**src/rtl/wb_stream_bridge_device_if.sv**
```systemverilog
// Wishbone classic device port plus TX/RX valid/ready streams.
// Ports: cyc/stb/we/dat_i/ack/err/rty/dat_o bus; tx_*/rx_* streams.
interface wb_stream_bridge_device_if #(
  parameter int DAT_WIDTH = 8
);
  logic                 cyc_i;
  logic                 stb_i;
  logic                 we_i;
  logic [DAT_WIDTH-1:0] dat_i;
  logic                 ack_o;
  logic                 err_o;
  logic                 rty_o;
  logic [DAT_WIDTH-1:0] dat_o;
  logic [DAT_WIDTH-1:0] tx_data_o;
  logic                 tx_valid_o;
  logic                 tx_ready_i;
  logic [DAT_WIDTH-1:0] rx_data_i;
  logic                 rx_valid_i;
  logic                 rx_ready_o;

  modport master (
    output cyc_i, stb_i, we_i, dat_i,
    output tx_ready_i, rx_data_i, rx_valid_i,
    input  ack_o, err_o, rty_o, dat_o,
    input  tx_data_o, tx_valid_o, rx_ready_o
  );

  modport slave (
    input  cyc_i, stb_i, we_i, dat_i,
    input  tx_ready_i, rx_data_i, rx_valid_i,
    output ack_o, err_o, rty_o, dat_o,
    output tx_data_o, tx_valid_o, rx_ready_o
  );
endinterface

```
**src/rtl/wb_stream_bridge_device.sv**
```systemverilog
// Wishbone classic mailbox: writes feed TX FIFO, reads drain RX FIFO.
// Ports: clk_i, rst_ni (async low), bus (slave modport of the _if).
module wb_stream_bridge_device #(
  parameter int DAT_WIDTH      = 8,
  parameter int DEPTH          = 4,
  parameter int WAIT_STATES    = 0,
  parameter int EMPTY_READ_ERR = 0
) (
  input logic                      clk_i,
  input logic                      rst_ni,
  wb_stream_bridge_device_if.slave bus
);

  localparam int AW = $clog2(DEPTH);
  localparam int CW = AW + 1;

  typedef enum logic [1:0] {
    S_IDLE,
    S_WAIT,
    S_RESP
  } state_e;

  state_e state_q, state_d;
  logic [3:0] cnt_q, cnt_d;

  logic ack_q, ack_d;
  logic err_q, err_d;
  logic rty_q, rty_d;
  logic [DAT_WIDTH-1:0] dat_q, dat_d;

  logic [DAT_WIDTH-1:0] tx_mem_q [DEPTH];
  logic [AW-1:0] tx_wp_q, tx_wp_d;
  logic [AW-1:0] tx_rp_q, tx_rp_d;
  logic [CW-1:0] tx_cnt_q, tx_cnt_d;

  logic [DAT_WIDTH-1:0] rx_mem_q [DEPTH];
  logic [AW-1:0] rx_wp_q, rx_wp_d;
  logic [AW-1:0] rx_rp_q, rx_rp_d;
  logic [CW-1:0] rx_cnt_q, rx_cnt_d;

  logic req;
  logic decide;
  logic tx_full, tx_empty;
  logic rx_full, rx_empty;
  logic tx_push, tx_pop;
  logic rx_push, rx_pop;

  assign req      = bus.cyc_i && bus.stb_i;
  assign tx_full  = tx_cnt_q == CW'(DEPTH);
  assign tx_empty = tx_cnt_q == '0;
  assign rx_full  = rx_cnt_q == CW'(DEPTH);
  assign rx_empty = rx_cnt_q == '0;

  // Stream side uses pre-edge occupancy, like the bus side.
  assign tx_pop  = !tx_empty && bus.tx_ready_i;
  assign rx_push = bus.rx_valid_i && !rx_full;

  always_ff @(posedge clk_i or negedge rst_ni) begin
    if (!rst_ni) begin
      state_q <= S_IDLE;
      cnt_q   <= '0;
    end else begin
      state_q <= state_d;
      cnt_q   <= cnt_d;
    end
  end

  always_comb begin
    state_d = state_q;
    cnt_d   = cnt_q;
    decide  = 1'b0;
    unique case (state_q)
      S_IDLE: begin
        if (req) begin
          if (WAIT_STATES == 0) begin
            decide  = 1'b1;
            state_d = S_RESP;
          end else begin
            cnt_d   = 4'(WAIT_STATES);
            state_d = S_WAIT;
          end
        end
      end
      S_WAIT: begin
        cnt_d = cnt_q - 4'd1;
        if (!bus.cyc_i) begin
          cnt_d   = '0;
          state_d = S_IDLE;
        end else if (cnt_q == 4'd1) begin
          decide  = 1'b1;
          state_d = S_RESP;
        end
      end
      S_RESP: state_d = S_IDLE;
      default: state_d = S_IDLE;
    endcase
  end

  always_comb begin
    ack_d   = 1'b0;
    err_d   = 1'b0;
    rty_d   = 1'b0;
    dat_d   = dat_q;
    tx_push = 1'b0;
    rx_pop  = 1'b0;
    if (decide) begin
      if (bus.we_i) begin
        if (!tx_full) begin
          tx_push = 1'b1;
          ack_d   = 1'b1;
        end else begin
          rty_d = 1'b1;
        end
      end else if (!rx_empty) begin
        rx_pop = 1'b1;
        ack_d  = 1'b1;
        dat_d  = rx_mem_q[rx_rp_q];
      end else if (EMPTY_READ_ERR != 0) begin
        err_d = 1'b1;
      end else begin
        rty_d = 1'b1;
      end
    end
  end

  always_comb begin
    tx_wp_d  = tx_wp_q + AW'(tx_push);
    tx_rp_d  = tx_rp_q + AW'(tx_pop);
    tx_cnt_d = tx_cnt_q + CW'(tx_push)
             - CW'(tx_pop);
    rx_wp_d  = rx_wp_q + AW'(rx_push);
    rx_rp_d  = rx_rp_q + AW'(rx_pop);
    rx_cnt_d = rx_cnt_q + CW'(rx_push)
             - CW'(rx_pop);
  end

  always_ff @(posedge clk_i or negedge rst_ni) begin
    if (!rst_ni) begin
      ack_q    <= 1'b0;
      err_q    <= 1'b0;
      rty_q    <= 1'b0;
      dat_q    <= '0;
      tx_wp_q  <= '0;
      tx_rp_q  <= '0;
      tx_cnt_q <= '0;
      rx_wp_q  <= '0;
      rx_rp_q  <= '0;
      rx_cnt_q <= '0;
      for (int i = 0; i < DEPTH; i++) begin
        tx_mem_q[i] <= '0;
        rx_mem_q[i] <= '0;
      end
    end else begin
      ack_q    <= ack_d;
      err_q    <= err_d;
      rty_q    <= rty_d;
      dat_q    <= dat_d;
      tx_wp_q  <= tx_wp_d;
      tx_rp_q  <= tx_rp_d;
      tx_cnt_q <= tx_cnt_d;
      rx_wp_q  <= rx_wp_d;
      rx_rp_q  <= rx_rp_d;
      rx_cnt_q <= rx_cnt_d;
      if (tx_push) tx_mem_q[tx_wp_q] <= bus.dat_i;
      if (rx_push) rx_mem_q[rx_wp_q] <= bus.rx_data_i;
    end
  end

  assign bus.ack_o      = ack_q;
  assign bus.err_o      = err_q;
  assign bus.rty_o      = rty_q;
  assign bus.dat_o      = dat_q;
  assign bus.tx_valid_o = !tx_empty;
  assign bus.tx_data_o  = tx_empty ? '0
                        : tx_mem_q[tx_rp_q];
  assign bus.rx_ready_o = !rx_full;

endmodule
```
**src/flat_wrapper.sv**
```systemverilog
// flat-port wrapper written by rule: the top's interface ports become plain ports
module wb_stream_bridge_device_flat 
#(
  parameter int DAT_WIDTH      = 8,
  parameter int DEPTH          = 4,
  parameter int WAIT_STATES    = 0,
  parameter int EMPTY_READ_ERR = 0
)
  (clk_i, rst_ni, bus_cyc_i, bus_stb_i, bus_we_i, bus_dat_i, bus_tx_ready_i, bus_rx_data_i, bus_rx_valid_i, bus_ack_o, bus_err_o, bus_rty_o, bus_dat_o, bus_tx_data_o, bus_tx_valid_o, bus_rx_ready_o);
  wb_stream_bridge_device_if #(.DAT_WIDTH(DAT_WIDTH)) bus_i ();
  input logic clk_i;
  input logic rst_ni;
  input wire logic [$bits(bus_i.cyc_i)-1:0] bus_cyc_i;
  input wire logic [$bits(bus_i.stb_i)-1:0] bus_stb_i;
  input wire logic [$bits(bus_i.we_i)-1:0] bus_we_i;
  input wire logic [$bits(bus_i.dat_i)-1:0] bus_dat_i;
  input wire logic [$bits(bus_i.tx_ready_i)-1:0] bus_tx_ready_i;
  input wire logic [$bits(bus_i.rx_data_i)-1:0] bus_rx_data_i;
  input wire logic [$bits(bus_i.rx_valid_i)-1:0] bus_rx_valid_i;
  output wire logic [$bits(bus_i.ack_o)-1:0] bus_ack_o;
  output wire logic [$bits(bus_i.err_o)-1:0] bus_err_o;
  output wire logic [$bits(bus_i.rty_o)-1:0] bus_rty_o;
  output wire logic [$bits(bus_i.dat_o)-1:0] bus_dat_o;
  output wire logic [$bits(bus_i.tx_data_o)-1:0] bus_tx_data_o;
  output wire logic [$bits(bus_i.tx_valid_o)-1:0] bus_tx_valid_o;
  output wire logic [$bits(bus_i.rx_ready_o)-1:0] bus_rx_ready_o;
  assign bus_i.cyc_i = bus_cyc_i;
  assign bus_i.stb_i = bus_stb_i;
  assign bus_i.we_i = bus_we_i;
  assign bus_i.dat_i = bus_dat_i;
  assign bus_i.tx_ready_i = bus_tx_ready_i;
  assign bus_i.rx_data_i = bus_rx_data_i;
  assign bus_i.rx_valid_i = bus_rx_valid_i;
  assign bus_ack_o = bus_i.ack_o;
  assign bus_err_o = bus_i.err_o;
  assign bus_rty_o = bus_i.rty_o;
  assign bus_dat_o = bus_i.dat_o;
  assign bus_tx_data_o = bus_i.tx_data_o;
  assign bus_tx_valid_o = bus_i.tx_valid_o;
  assign bus_rx_ready_o = bus_i.rx_ready_o;
  wb_stream_bridge_device #(.DAT_WIDTH(DAT_WIDTH), .DEPTH(DEPTH), .WAIT_STATES(WAIT_STATES), .EMPTY_READ_ERR(EMPTY_READ_ERR)) u_core (.clk_i(clk_i), .rst_ni(rst_ni), .bus(bus_i));
endmodule
```
**config.mk**
```make
export PLATFORM = asap7
export DESIGN_NAME = wb_stream_bridge_device_flat
export DESIGN_NICKNAME = d
export VERILOG_FILES = /design/src/rtl/wb_stream_bridge_device_if.sv /design/src/rtl/wb_stream_bridge_device.sv /design/src/flat_wrapper.sv
export SDC_FILE = /design/constraint.sdc
export NUM_CORES = 1
export LEC_CHECK = 0
export BUFFER_PORTS_ARGS = -buffer_cell BUFx2_ASAP7_75t_R
export CORE_MARGIN = 2.5
export CORE_UTILIZATION = 65
export CORNER = BC
export DETAILED_ROUTE_END_ITERATION = 6
export PLACE_DENSITY = 0.91
export SYNTH_ARGS = -nofsm -noshare
export SYNTH_HDL_FRONTEND = slang
export SYNTH_SLANG_ARGS = --single-unit
```
**constraint.sdc**
```tcl
# times in ps, capacitances in fF
create_clock -name clk_i -period 630 [get_ports clk_i]
set_clock_uncertainty 15 [all_clocks]
set_input_delay 63 -clock clk_i [delete_from_list [all_inputs] [get_ports clk_i]]
set_output_delay 63 -clock clk_i [all_outputs]
set_load 2 [all_outputs]
```
==> impl_results.rst, run 1 <==
.. list-table::
   :header-rows: 1

   * - Metric
     - Value
   * - Req. time, crit path
     - roughly 550 ps
   * - Setup slack, reg-to-reg
     - 368 ps
   * - DP Worst Slack
     - 349 ps
   * - Via-to-Cell Ratio
     - roughly 6.7
   * - Slew @ Worst Pin
     - 200 ps
   * - Path class of the lowest-slack min-delay path
     - input port to async pin
   * - Clock slew at the register clock pins of the worst setup and hold paths
     - ~28 ps
   * - Sw Share
     - 36.7%
   * - Critical setup path kind
     - flop to output pin
   * - IO Port Bufs
     - 42
   * - Worst hold slack
     - around 9 ps
   * - Synth unique cells
     - 31
   * - Logic depth of the worst register-to-register path
     - 7
   * - Core area
     - slightly above 100 sq um
   * - Post-route setup slack
     - a little under 300 ps
   * - CTS root buf
     - BUFx2_ASAP7_75t_R
   * - Post-synthesis cell count
     - approximately 460
   * - Number of H-tree branching levels
     - 3
   * - Final weighted congestion of routability-driven global placement
     - between 0.5 and 0.6
   * - Final Setup Violations
     - 0
   * - Pwr per Cell Area
     - between 10,000 and 15,000 nW/um^2
   * - Critical path capture point type
     - output pin
   * - Number of placement rows
     - 37
   * - Detailed placement HPWL
     - between 800 and 900 microns
   * - Final Critical Period
     - about 340 ps
   * - Max-slew violations
     - 0
   * - CTS sink cnt
     - 89
   * - Number of hold-slack violations in the final timing report
     - 0
   * - RSZ-0062 raised after global routing
     - no
   * - Highest fanout seen on the critical path
     - 33
   * - Maximum vdd drop
     - 0.00652 V
   * - GR Overflow Total
     - 0
   * - Post-synthesis to final-layout area growth
     - 10.6%
   * - Total power
     - approximately 1.1 mW
   * - Max frequency
     - about 3.0 GHz
   * - Post-CTS Setup Inserts
     - 0
   * - Final net count
     - ~600
   * - Lkg Pwr
     - 33.9 nW
   * - TritonCTS clock tree
     - done
   * - Sequential area share after synthesis
     - 49.6%
   * - Wire length of the first global-routing pass
     - 1950 microns
   * - Outcome
     - completed
   * - Proportion of power drawn by the clock network
     - between 9 and 10%
   * - Sequential fraction of design power
     - a little under half
   * - GRT Util Overall
     - 6.29%
   * - WL/cell
     - about 1.8 microns
   * - DRT Wirelength
     - 1180 microns
   * - Number of buffers inserted during clock tree synthesis
     - 9
   * - Fraction of final layout cells sized beyond drive strength 1
     - between 20% and 30%
   * - Setup_tns
     - 0 ps
   * - Chip Width
     - 15.2 microns
   * - Kind of start point of the critical path
     - flop
   * - Ant. Diodes
     - 0
   * - Number of DRC violations after detailed routing
     - 0
   * - Data arrival time of the critical path
     - roughly 260 ps
   * - Proportion of power drawn by combinational gates
     - about 45%
   * - Yosys warns
     - 1
   * - Tcrit/Tclk final
     - between 50% and 60%
   * - Total internal power
     - around 0.7 mW
   * - Num ports
     - between 40 and 50
   * - Remaining max-slew budget at the tightest pin
     - between 30% and 40%
   * - Reg2reg end
     - u_core.tx_cnt_q[2]
   * - Initial core utilization
     - 67.1%
   * - Flip-flop and latch count after synthesis
     - 89
   * - Summed instance area of the synthesized netlist
     - between 60 and 70 sq um
   * - Detailed Route Iter0 Violations
     - 87
   * - Die H
     - about 15 microns
   * - Number of violations of the max-capacitance limit
     - 0
   * - Via count
     - between 4,000 and 5,000
   * - Vias in the first global route
     - between 3,000 and 4,000
   * - Worst skew pair latency
     - around 48 ps
   * - Die area
     - between 200 and 250 sq um
   * - Post-CTS Resized
     - 0
   * - Largest net degree at the start of global routing
     - 56
   * - CTS Buffer Depth
     - 2
   * - Quantity of hold-fixing buffers added after cts
     - 0
   * - Net switching power
     - between 0.4 and 0.5 mW
   * - Reg2reg start
     - u_core.tx_cnt_q[2]
   * - Pre-antenna DRT Iters
     - 4
   * - Remaining number of nets flagged by the antenna check after routing
     - 0
   * - Mean instance size in the synthesized netlist
     - between 0.1 and 0.15 sq um
logic make-up (layout without fill, tap and decap cells):
group	Yosys count	count (layout)	share of synthesized area, %
AOI/OAI and AO/OA	145	145	21.9
xor gates and xnor gates	13	13	3.06
adders and majority gates	2	2	0.600
buffers and inverters	92	120	8.64
DFF	89	89	49.6
other	2	90	0.129
and+or+nand+nor	121	121	16.1
final cells by class:
cell class                 count  area (sq um)
clock buffer                  14          1.18
fill                         472          26.2
tap                           74          2.16
inverter                      63          2.77
tie                           90          3.94
sequential                    89          33.7
multi-input combinational    281          28.3
timing repair buffer          43          3.15
cells in the mapped netlist, drive strengths merged:
cell type	count	area, sq um
TIELO	1	0.0437
TIEHI	1	0.0437
OA211	41	4.78
OR3	10	0.889
NAND2	48	4.32
XOR2	1	0.160
XNOR2	12	1.92
NAND3	2	0.321
AND2	8	0.758
OA21	27	2.76
DFFASRHQN	89	33.7
AO21	59	5.23
INV	63	2.77
FA	2	0.408
OAI21	2	0.233
AOI21	16	1.87
BUF	29	3.11
AND4	2	0.219
OR2	3	0.262
AND3	19	1.66
NOR2	29	2.54
per-stage QoR:
stage	std cells	cell area, sq um	util, %
after floorplan	552	71.9	-
after global placement	640	74.1	73.0
after detailed placement	640	74.1	73.0
after CTS	654	75.3	74.2
after global routing	654	75.3	74.2
final	654	75.3	74.2
sequential cells by signal, indices dropped and copies added (netlist names):
register and count:
u_core.bus.ack_o 1, u_core.bus.dat_o 8, u_core.bus.rty_o 1, u_core.rx_cnt_q 3
u_core.rx_mem_q 32, u_core.rx_rp_q 2, u_core.rx_wp_q 2, u_core.state_q 1
u_core.tx_cnt_q 3, u_core.tx_mem_q 32, u_core.tx_rp_q 2, u_core.tx_wp_q 2
power groups by stage:
stage	clock, mW	sequential, mW	combinational (mW)
floorplan	0	0.448	0.498
global placement	0	0.506	0.495
detailed placement	0	0.510	0.504
CTS	0.103	0.503	0.507
global route	0.109	0.512	0.531
finish	0.102	0.503	0.504
critical path, cell delays in order, from the launching register on:
cell and delay, ps:
DFFASRHQNx1_ASAP7_75t_R 120, OA211x2_ASAP7_75t_R 52, OA21x2_ASAP7_75t_R 17, BUFx2_ASAP7_75t_R 15
metal layers:
metal | global-route usage (%) | share of wire, % | routed length, microns | vias to the layer above
M1 | - | - | - | 1652
M2 | 14.0 | 35 | 416 | 2401
M3 | 13.1 | 51 | 605 | 304
M4 | 1.57 | 10 | 122 | 30
M5 | 2.01 | 2.7 | 32 | 0
M6 | 0 | 0 | 0 | 0
M7 | 0 | 0 | 0 | -
layout by cell type (no fill, tap or decap):
cell type and instances:
BUFx3_ASAP7_75t_R 1, OR3x2_ASAP7_75t_R 1, AND4x1_ASAP7_75t_R 1, AND2x4_ASAP7_75t_R 1
INVx2_ASAP7_75t_R 1, NAND2x1_ASAP7_75t_R 46, BUFx12_ASAP7_75t_R 1, XNOR2x2_ASAP7_75t_R 12
XOR2x2_ASAP7_75t_R 1, OAI21x1_ASAP7_75t_R 2, OA211x2_ASAP7_75t_R 41, OR2x2_ASAP7_75t_R 3
AND3x1_ASAP7_75t_R 19, BUFx2_ASAP7_75t_R 55, DFFASRHQNx1_ASAP7_75t_R 89, NAND2x2_ASAP7_75t_R 2
AND2x2_ASAP7_75t_R 7, NOR2x1_ASAP7_75t_R 29, TIELOx1_ASAP7_75t_R 1, FAx1_ASAP7_75t_R 2
AND4x2_ASAP7_75t_R 1, AOI21x1_ASAP7_75t_R 16, OA21x2_ASAP7_75t_R 27, OR3x1_ASAP7_75t_R 9
INVx1_ASAP7_75t_R 62, NAND3x1_ASAP7_75t_R 2, AO21x2_ASAP7_75t_R 5, AO21x1_ASAP7_75t_R 54
TIEHIx1_ASAP7_75t_R 89
worst max-delay path by stage:
stage,slack [ps],endpoint,start
2_1_floorplan,403,u_core.rx_cnt_q[2],bus_stb_i
3_3_place_gp,353,bus_tx_data_o[6],u_core.tx_rp_q[1]
3_5_place_dp,349,bus_tx_data_o[6],u_core.tx_rp_q[1]
6_report,293,bus_tx_data_o[6],u_core.tx_rp_q[1]
5_1_grt,285,bus_tx_data_o[6],u_core.tx_rp_q[1]
4_1_cts,294,bus_tx_data_o[6],u_core.tx_rp_q[1]
Note: power is estimated with default switching activity, not from simulation.
==> run 2, diff against run 1 <==
- CORE_UTILIZATION: 65 -> 54
- PLACE_DENSITY: 0.91 -> 0.82
- clock period: 630 -> 280 ps (I/O delays scaled with it)
==> impl_results.rst, run 2 (synthesis results as in run 1) <==
.. list-table::
   :header-rows: 1

   * - Metric
     - Value
   * - Num ports
     - 44 (unchanged)
   * - CTS root buf
     - BUFx4_ASAP7_75t_R
   * - Top library cells by usage in the layout, fill and taps aside
     - BUFx2_ASAP7_75t_R, DFFASRHQNx1_ASAP7_75t_R, TIEHIx1_ASAP7_75t_R
   * - RSZ-0062 raised after global routing
     - no
   * - Number of H-tree branching levels
     - 3 (unchanged)
   * - Chip Width
     - 16.2 microns (+6.5%)
   * - Lkg Pwr
     - 36.9 nW (+8.7%)
   * - Sequential fraction of design power
     - 40.8% (-4.5 points)
   * - IO Port Bufs
     - 42 (unchanged)
   * - Total internal power
     - 1.60 mW (+130%)
   * - Initial core utilization
     - 56.4% (-11 points)
   * - Critical setup path kind
     - flop to output pin
   * - Net switching power
     - 0.967 mW (+140%)
   * - Critical path, cell by cell
     - INVx1 -> OA211x2 -> OA21x2 -> BUFx2
   * - Number of DRC violations after detailed routing
     - 0 (unchanged)
   * - Via count
     - 4,670 (+6.5%)
   * - Clock slew at the register clock pins of the worst setup and hold paths
     - 21 ps (-7 ps)
   * - Post-synthesis to final-layout area growth
     - 17.6%
   * - Req. time, crit path
     - 237 ps (-315 ps)
   * - Ant. Diodes
     - 0 (unchanged)
   * - Outcome
     - completed
   * - Number of placed cells counting well taps
     - 652 (+1.9%)
   * - TritonCTS clock tree
     - done
   * - Max frequency
     - approximately 3.8 GHz
   * - Worst skew pair latency
     - 50 ps (+2 ps)
   * - GR Overflow Total
     - 0 (unchanged)
   * - Vias in the first global route
     - 4,200 (+5.6%)
   * - Remaining number of nets flagged by the antenna check after routing
     - 0 (unchanged)
   * - Cell area after layout
     - 80.0 sq um (+6.3%)
   * - Wire length the detailed router placed on M2
     - 465 microns (+12%)
   * - Number of standard cells in the final layout excluding fillers
     - 715 (+9.3%)
   * - Final weighted congestion of routability-driven global placement
     - 0.521 (-2.0%)
   * - Worst path buffer plus inverter count
     - 2 (+1)
   * - Detailed placement HPWL
     - 899 microns (+1.3%)
   * - Number of violations of the max-capacitance limit
     - 0 (unchanged)
   * - WL/cell
     - 1.79 microns (-0.52%)
   * - Sw Share
     - 37.6% (+0.89 points)
   * - Highest fanout seen on the critical path
     - 10 (-70%)
   * - Proportion of power drawn by the clock network
     - 10.8% (+1.6 points)
   * - Number of hold-slack violations in the final timing report
     - 0 (unchanged)
   * - Max-slew violations
     - 0 (unchanged)
   * - Largest net degree at the start of global routing
     - 35 (-38%)
   * - Final Setup Violations
     - 0 (unchanged)
   * - Die area
     - 263 sq um (+13%)
   * - Maximum vdd drop
     - 0.0147 V (+130%)
   * - Remaining max-slew budget at the tightest pin
     - 66.9% (+30 points)
   * - Data arrival time of the critical path
     - 219 ps (-40 ps)
   * - Cell Area, Placed
     - 74.8 sq um (+1.0%)
   * - Wire length of the first global-routing pass
     - 2070 microns (+6.1%)
   * - Tcrit/Tclk final
     - between 90% and 100%
   * - Fillers
     - 618 (+31%)
   * - Fraction of final layout cells sized beyond drive strength 1
     - 33.7% (+6.3 points)
   * - Worst hold slack
     - 1.92 ps (-7.32 ps)
   * - Number of buffers inserted during clock tree synthesis
     - 9 (unchanged)
   * - M4 Wirelength
     - 124 microns (+1.6%)
   * - Pre-antenna DRT Iters
     - 2 (-2)
   * - GRT Util Overall
     - 5.92% (-0.38 points)
   * - Core area
     - 121 sq um (+19%)
   * - Critical path capture point type
     - output pin
   * - Share of the core filled with cells
     - 66.3% (-7.9 points)
   * - Proportion of power drawn by combinational gates
     - 48.4% (+3.0 points)
   * - DRT Wirelength
     - 1280 microns (+8.8%)
   * - CTS sink cnt
     - 89 (unchanged)
   * - Crit path largest cell delay
     - 65 ps (-55 ps)
   * - Kind of start point of the critical path
     - flop
   * - Post-CTS Setup Inserts
     - 0 (unchanged)
   * - Setup_tns
     - 0 ps (unchanged)
   * - Via-to-Cell Ratio
     - 6.53 (-2.6%)
   * - Final Critical Period
     - 262 ps
   * - Final net count
     - 655 (+8.8%)
   * - Detailed Route Iter0 Violations
     - 116 (+33%)
   * - Path class of the lowest-slack min-delay path
     - input port to flop
   * - M3 wire length
     - 648 microns (+7.1%)
   * - Number of placement rows
     - 40 (+8.1%)
   * - Die H
     - 16.2 microns (+6.5%)
   * - Pwr per Cell Area
     - 32,100 nW/um^2 (+120%)
   * - Slew @ Worst Pin
     - 106 ps (-94.5 ps)
   * - Standard cell with the maximum stage delay on the critical path
     - DFFASRHQNx1_ASAP7_75t_R
   * - Top delay family on crit path
     - flip-flops
   * - CTS Buffer Depth
     - 2 (unchanged)
## run 2: final timing paths
| check | to | slack [ps] | depth (start not counted) | from |
|---|---|---|---|---|
| worst max-delay path | bus_tx_data_o[1] | 18 | 4 | u_core.tx_rp_q[0] |
| worst min-delay path | u_core.rx_mem_q[1] | 2 | 4 | bus_rx_data_i[1] |
| worst max register to register | u_core.tx_cnt_q[2] | 46 | 7 | u_core.tx_cnt_q[1] |
| worst min register to register | u_core.rx_mem_q[12] | 34 | 2 | u_core.rx_mem_q[12] |
| max in group asynchronous | u_core.rx_mem_q[30] | 194 | 5 | rst_ni |
| min in group asynchronous | u_core.tx_rp_q[0] | 11 | 5 | rst_ni |
## run 2: what timing repair did
item / in CTS / in global routing
resized for setup: 0 / 0
hold buffers: 45 / 2
endpoints found under the setup margin: 0 / 0
hold endpoints to repair: 100 / 2
## run 2: cell type report
class / instances / area, sq um / share of cell area [%]
clock inverters: 7 / 0.846 / 1.06
multi-input cells: 281 / 28.3 / 35.4
inverters: 63 / 2.77 / 3.46
clock buffers: 9 / 0.919 / 1.15
repair buffers: 96 / 7.16 / 8.95
well taps: 80 / 2.33 / 2.91
flip-flops and latches: 89 / 33.7 / 42.2
tie cells: 90 / 3.94 / 4.92
## run 2: power groups by stage
stage	combinational (mW)	clock, mW	sequential, mW
3_5_place_dp	1.23	0	1.06
5_1_grt	1.30	0.295	1.06
3_3_place_gp	1.21	0	1.06
6_report	1.24	0.278	1.05
4_1_cts	1.25	0.281	1.05
2_1_floorplan	1.12	0	1.01
## run 2: per-layer routing
| layer | vias to the layer above | part of all wire [%] | GRT usage [%] |
|---|---|---|---|
| M1 | 1760 | - | - |
| M2 | 2584 | 36 | 13.3 |
| M3 | 286 | 51 | 12.1 |
| M4 | 40 | 9.7 | 1.38 |
| M5 | 0 | 3.2 | 2.02 |
| M6 | 0 | 0 | 0 |
| M7 | - | 0 | 0 |
## run 2: worst register-to-register path, stage delays in order (launching register included)
cell	delay [ps]
DFFASRHQNx1_ASAP7_75t_R	63
NAND3x1_ASAP7_75t_R	25
AND2x2_ASAP7_75t_R	22
AO21x1_ASAP7_75t_R	18
AND2x2_ASAP7_75t_R	18
FAx1_ASAP7_75t_R	16
XNOR2x2_ASAP7_75t_R	25
XNOR2x2_ASAP7_75t_R	21
## run 2: metrics by stage
stage	setup WS, ps	total power [mW]
after CTS	16.1	2.58
after global placement	52.8	2.26
after global routing	7.25	2.66
final	17.8	2.57
after detailed placement	48.7	2.29
after floorplan	55.5	2.13
==> run 3, diff against run 2 <==
- CORE_UTILIZATION: 54 -> 49
- PLACE_DENSITY: 0.82 -> 0.76
==> impl_results.rst, run 3 (synthesis results as in run 1) <==
.. list-table::
   :header-rows: 1

   * - Metric
     - Value
   * - Outcome
     - completed
   * - IO Port Bufs
     - 42 (unchanged)
   * - Critical path capture point type
     - output pin
   * - Highest fanout seen on the critical path
     - 10 (unchanged)
   * - Post-CTS Setup Inserts
     - 0 (unchanged)
   * - CTS sink cnt
     - 89 (unchanged)
   * - Via-to-Cell Ratio
     - 6.36 (-2.7%)
   * - Total area of multi-input combinational cells
     - 28.3 sq um (unchanged)
   * - Top library cells by usage in the layout, fill and taps aside
     - BUFx2_ASAP7_75t_R, DFFASRHQNx1_ASAP7_75t_R, TIEHIx1_ASAP7_75t_R
   * - GRT Util Overall
     - 5.60% (-0.31 points)
   * - Num ports
     - 44 (unchanged)
   * - Worst path buffer plus inverter count
     - 2 (unchanged)
   * - Number of DRC violations after detailed routing
     - 0 (unchanged)
   * - CTS root buf
     - BUFx4_ASAP7_75t_R
   * - Detailed Route Iter0 Violations
     - 127 (+9.5%)
   * - TritonCTS clock tree
     - done
   * - Path class of the lowest-slack min-delay path
     - input port to flop
   * - M4 Wirelength
     - 120 microns (-3.2%)
   * - Top delay family on crit path
     - flip-flops
   * - Slew @ Worst Pin
     - 131 ps (+24.7 ps)
   * - Pwr per Cell Area
     - 32,100 nW/um^2 (+0.16%)
   * - Final weighted congestion of routability-driven global placement
     - 0.528 (+1.3%)
   * - Tcrit/Tclk final
     - 91.7% (-1.9 points)
   * - Post-synthesis to final-layout area growth
     - 17.3%
   * - Area taken by flip-flops and latches
     - 33.7 sq um (unchanged)
   * - Number of placement rows
     - 42 (+5.0%)
   * - Critical setup path kind
     - flop to output pin
   * - Critical path, cell by cell
     - INVx1 -> OA211x2 -> OA21x2 -> BUFx2
   * - Core area
     - 133 sq um (+10%)
   * - Final Critical Period
     - 257 ps (-5.34 ps)
   * - Die H
     - 16.8 microns (+3.4%)
   * - Via count
     - 4,551 (-2.5%)
   * - Min-Delay Path Depth
     - 4 (unchanged)
   * - Post-CTS Resized
     - 0 (unchanged)
   * - Fillers
     - 680 (+10%)
   * - Number of H-tree branching levels
     - 3 (unchanged)
   * - Final net count
     - 653 (-0.31%)
   * - Final Setup Violations
     - 0 (unchanged)
   * - Number of violations of the max-capacitance limit
     - 0 (unchanged)
   * - Initial core utilization
     - 51.2% (-5.2 points)
   * - Setup slack, reg-to-reg
     - 45 ps (about the same)
   * - Data arrival time of the critical path
     - 214 ps (-5 ps)
   * - Post-route setup slack
     - 23.2 ps (+5.34 ps)
   * - Remaining max-slew budget at the tightest pin
     - 59.2% (-7.7 points)
   * - Kind of start point of the critical path
     - flop
   * - Reg2reg end
     - u_core.tx_cnt_q[2]
   * - Startpoint of the lowest-slack hold path
     - bus_rx_data_i[2]
   * - Lkg Pwr
     - 36.8 nW (-0.19%)
   * - Hold worst-path end
     - u_core.rx_mem_q[2]
   * - Die area
     - 282 sq um (+7.0%)
   * - Max frequency
     - 3.89 GHz (+2.1%)
   * - M3 wire length
     - 637 microns (-1.7%)
   * - Largest net degree at the start of global routing
     - 37 (+5.7%)
   * - Max-slew violations
     - 0 (unchanged)
   * - Maximum vdd drop
     - 0.00752 V (-49%)
   * - Clock slew at the register clock pins of the worst setup and hold paths
     - 19 ps (-2 ps)
   * - GR Overflow Total
     - 0 (unchanged)
   * - Ant. Diodes
     - 0 (unchanged)
   * - Fraction of final layout cells sized beyond drive strength 1
     - 33.4% (-0.31 points)
   * - Worst skew pair latency
     - 48 ps (about the same)
   * - RSZ-0062 raised after global routing
     - no
   * - Setup_tns
     - 0 ps (unchanged)
   * - Worst hold slack
     - 4.31 ps (+2.39 ps)
   * - Wire length of the first global-routing pass
     - 2100 microns (+1.4%)
   * - Standard cell with the maximum stage delay on the critical path
     - DFFASRHQNx1_ASAP7_75t_R
   * - Remaining number of nets flagged by the antenna check after routing
     - 0 (unchanged)
   * - Reg2reg start
     - u_core.tx_cnt_q[1]
   * - Detailed placement HPWL
     - 914 microns (+1.7%)
   * - Chip Width
     - 16.8 microns (+3.4%)
   * - Logic depth of the worst register-to-register path
     - 7 (unchanged)
   * - DP Worst Slack
     - 47.7 ps (-1.06 ps)
   * - CTS Buffer Depth
     - 2 (unchanged)
   * - Wire length the detailed router placed on M2
     - 470 microns (+1.1%)
   * - WL/cell
     - 1.75 microns (-1.9%)
   * - Req. time, crit path
     - 237 ps (about the same)
   * - Number of buffers inserted during clock tree synthesis
     - 9 (unchanged)
   * - Pre-antenna DRT Iters
     - 4 (+2)
   * - Number of hold-slack violations in the final timing report
     - 0 (unchanged)
   * - Crit path largest cell delay
     - 64 ps (about the same)
   * - DRT Wirelength
     - 1260 microns (-1.8%)
   * - Vias in the first global route
     - 4,332 (+3.1%)
run 3: worst max-delay path by stage:
stage,slack (ps),end,from,depth (start not counted)
after floorplan,56,u_core.tx_cnt_q[2],u_core.tx_cnt_q[1],7
after global placement,52,u_core.tx_cnt_q[2],u_core.tx_cnt_q[1],7
after detailed placement,48,u_core.tx_cnt_q[2],u_core.tx_cnt_q[1],7
after CTS,19,bus_tx_data_o[3],u_core.tx_rp_q[0],4
after global routing,12,bus_tx_data_o[3],u_core.tx_rp_q[0],4
final,23,bus_tx_data_o[2],u_core.tx_rp_q[0],4
run 3: cell type report:
| class | instances | area share (%) |
|---|---|---|
| Sequential cell | 89 | 42.3 |
| Multi-Input combinational cell | 281 | 35.5 |
| Timing Repair Buffer | 94 | 8.79 |
| Tie cell | 90 | 4.93 |
| Inverter | 63 | 3.47 |
| Tap cell | 84 | 3.07 |
| Clock buffer | 13 | 1.77 |
| Clock inverter | 2 | 0.201 |
run 3: report_power, final:
| part | total [mW] | leakage, nW | internal (mW) | switching (mW) |
|---|---|---|---|---|
| combinational | 1.24 | 25.1 | 0.677 | 0.565 |
| clock | 0.277 | 1.19 | 0.122 | 0.155 |
| sequential | 1.05 | 10.5 | 0.830 | 0.215 |
run 3: through the flow:
step / power, mW / cell area (sq um) / std cells / util (%)
final: 2.57 / 79.8 / 716 / 60.1
after detailed placement: 2.29 / 75.0 / 656 / 56.4
after global routing: 2.66 / 79.8 / 716 / 60.1
after floorplan: 2.13 / 71.9 / 552 / -
after CTS: 2.57 / 79.8 / 716 / 60.1
after global placement: 2.26 / 75.0 / 656 / 56.4
run 3: timing repair:
| action | CTS | global route |
|---|---|---|
| hold buffers | 45 | 0 |
| endpoints found under the setup margin | 0 | 0 |
| endpoints found under the hold margin | 106 | 0 |
run 3: metal layers:
layer  GRT usage (%)  share of wire, %
M3              11.7                51
M4              1.49               9.6
M5              1.54               2.2
M6                 0                 0
M7                 0                 0
M2              12.4                37
run 3: tightest hold or removal path, delay by kind of cell:
kind	cells	cell delay (ps)
compound gates	1	15
buf+inv	3	37
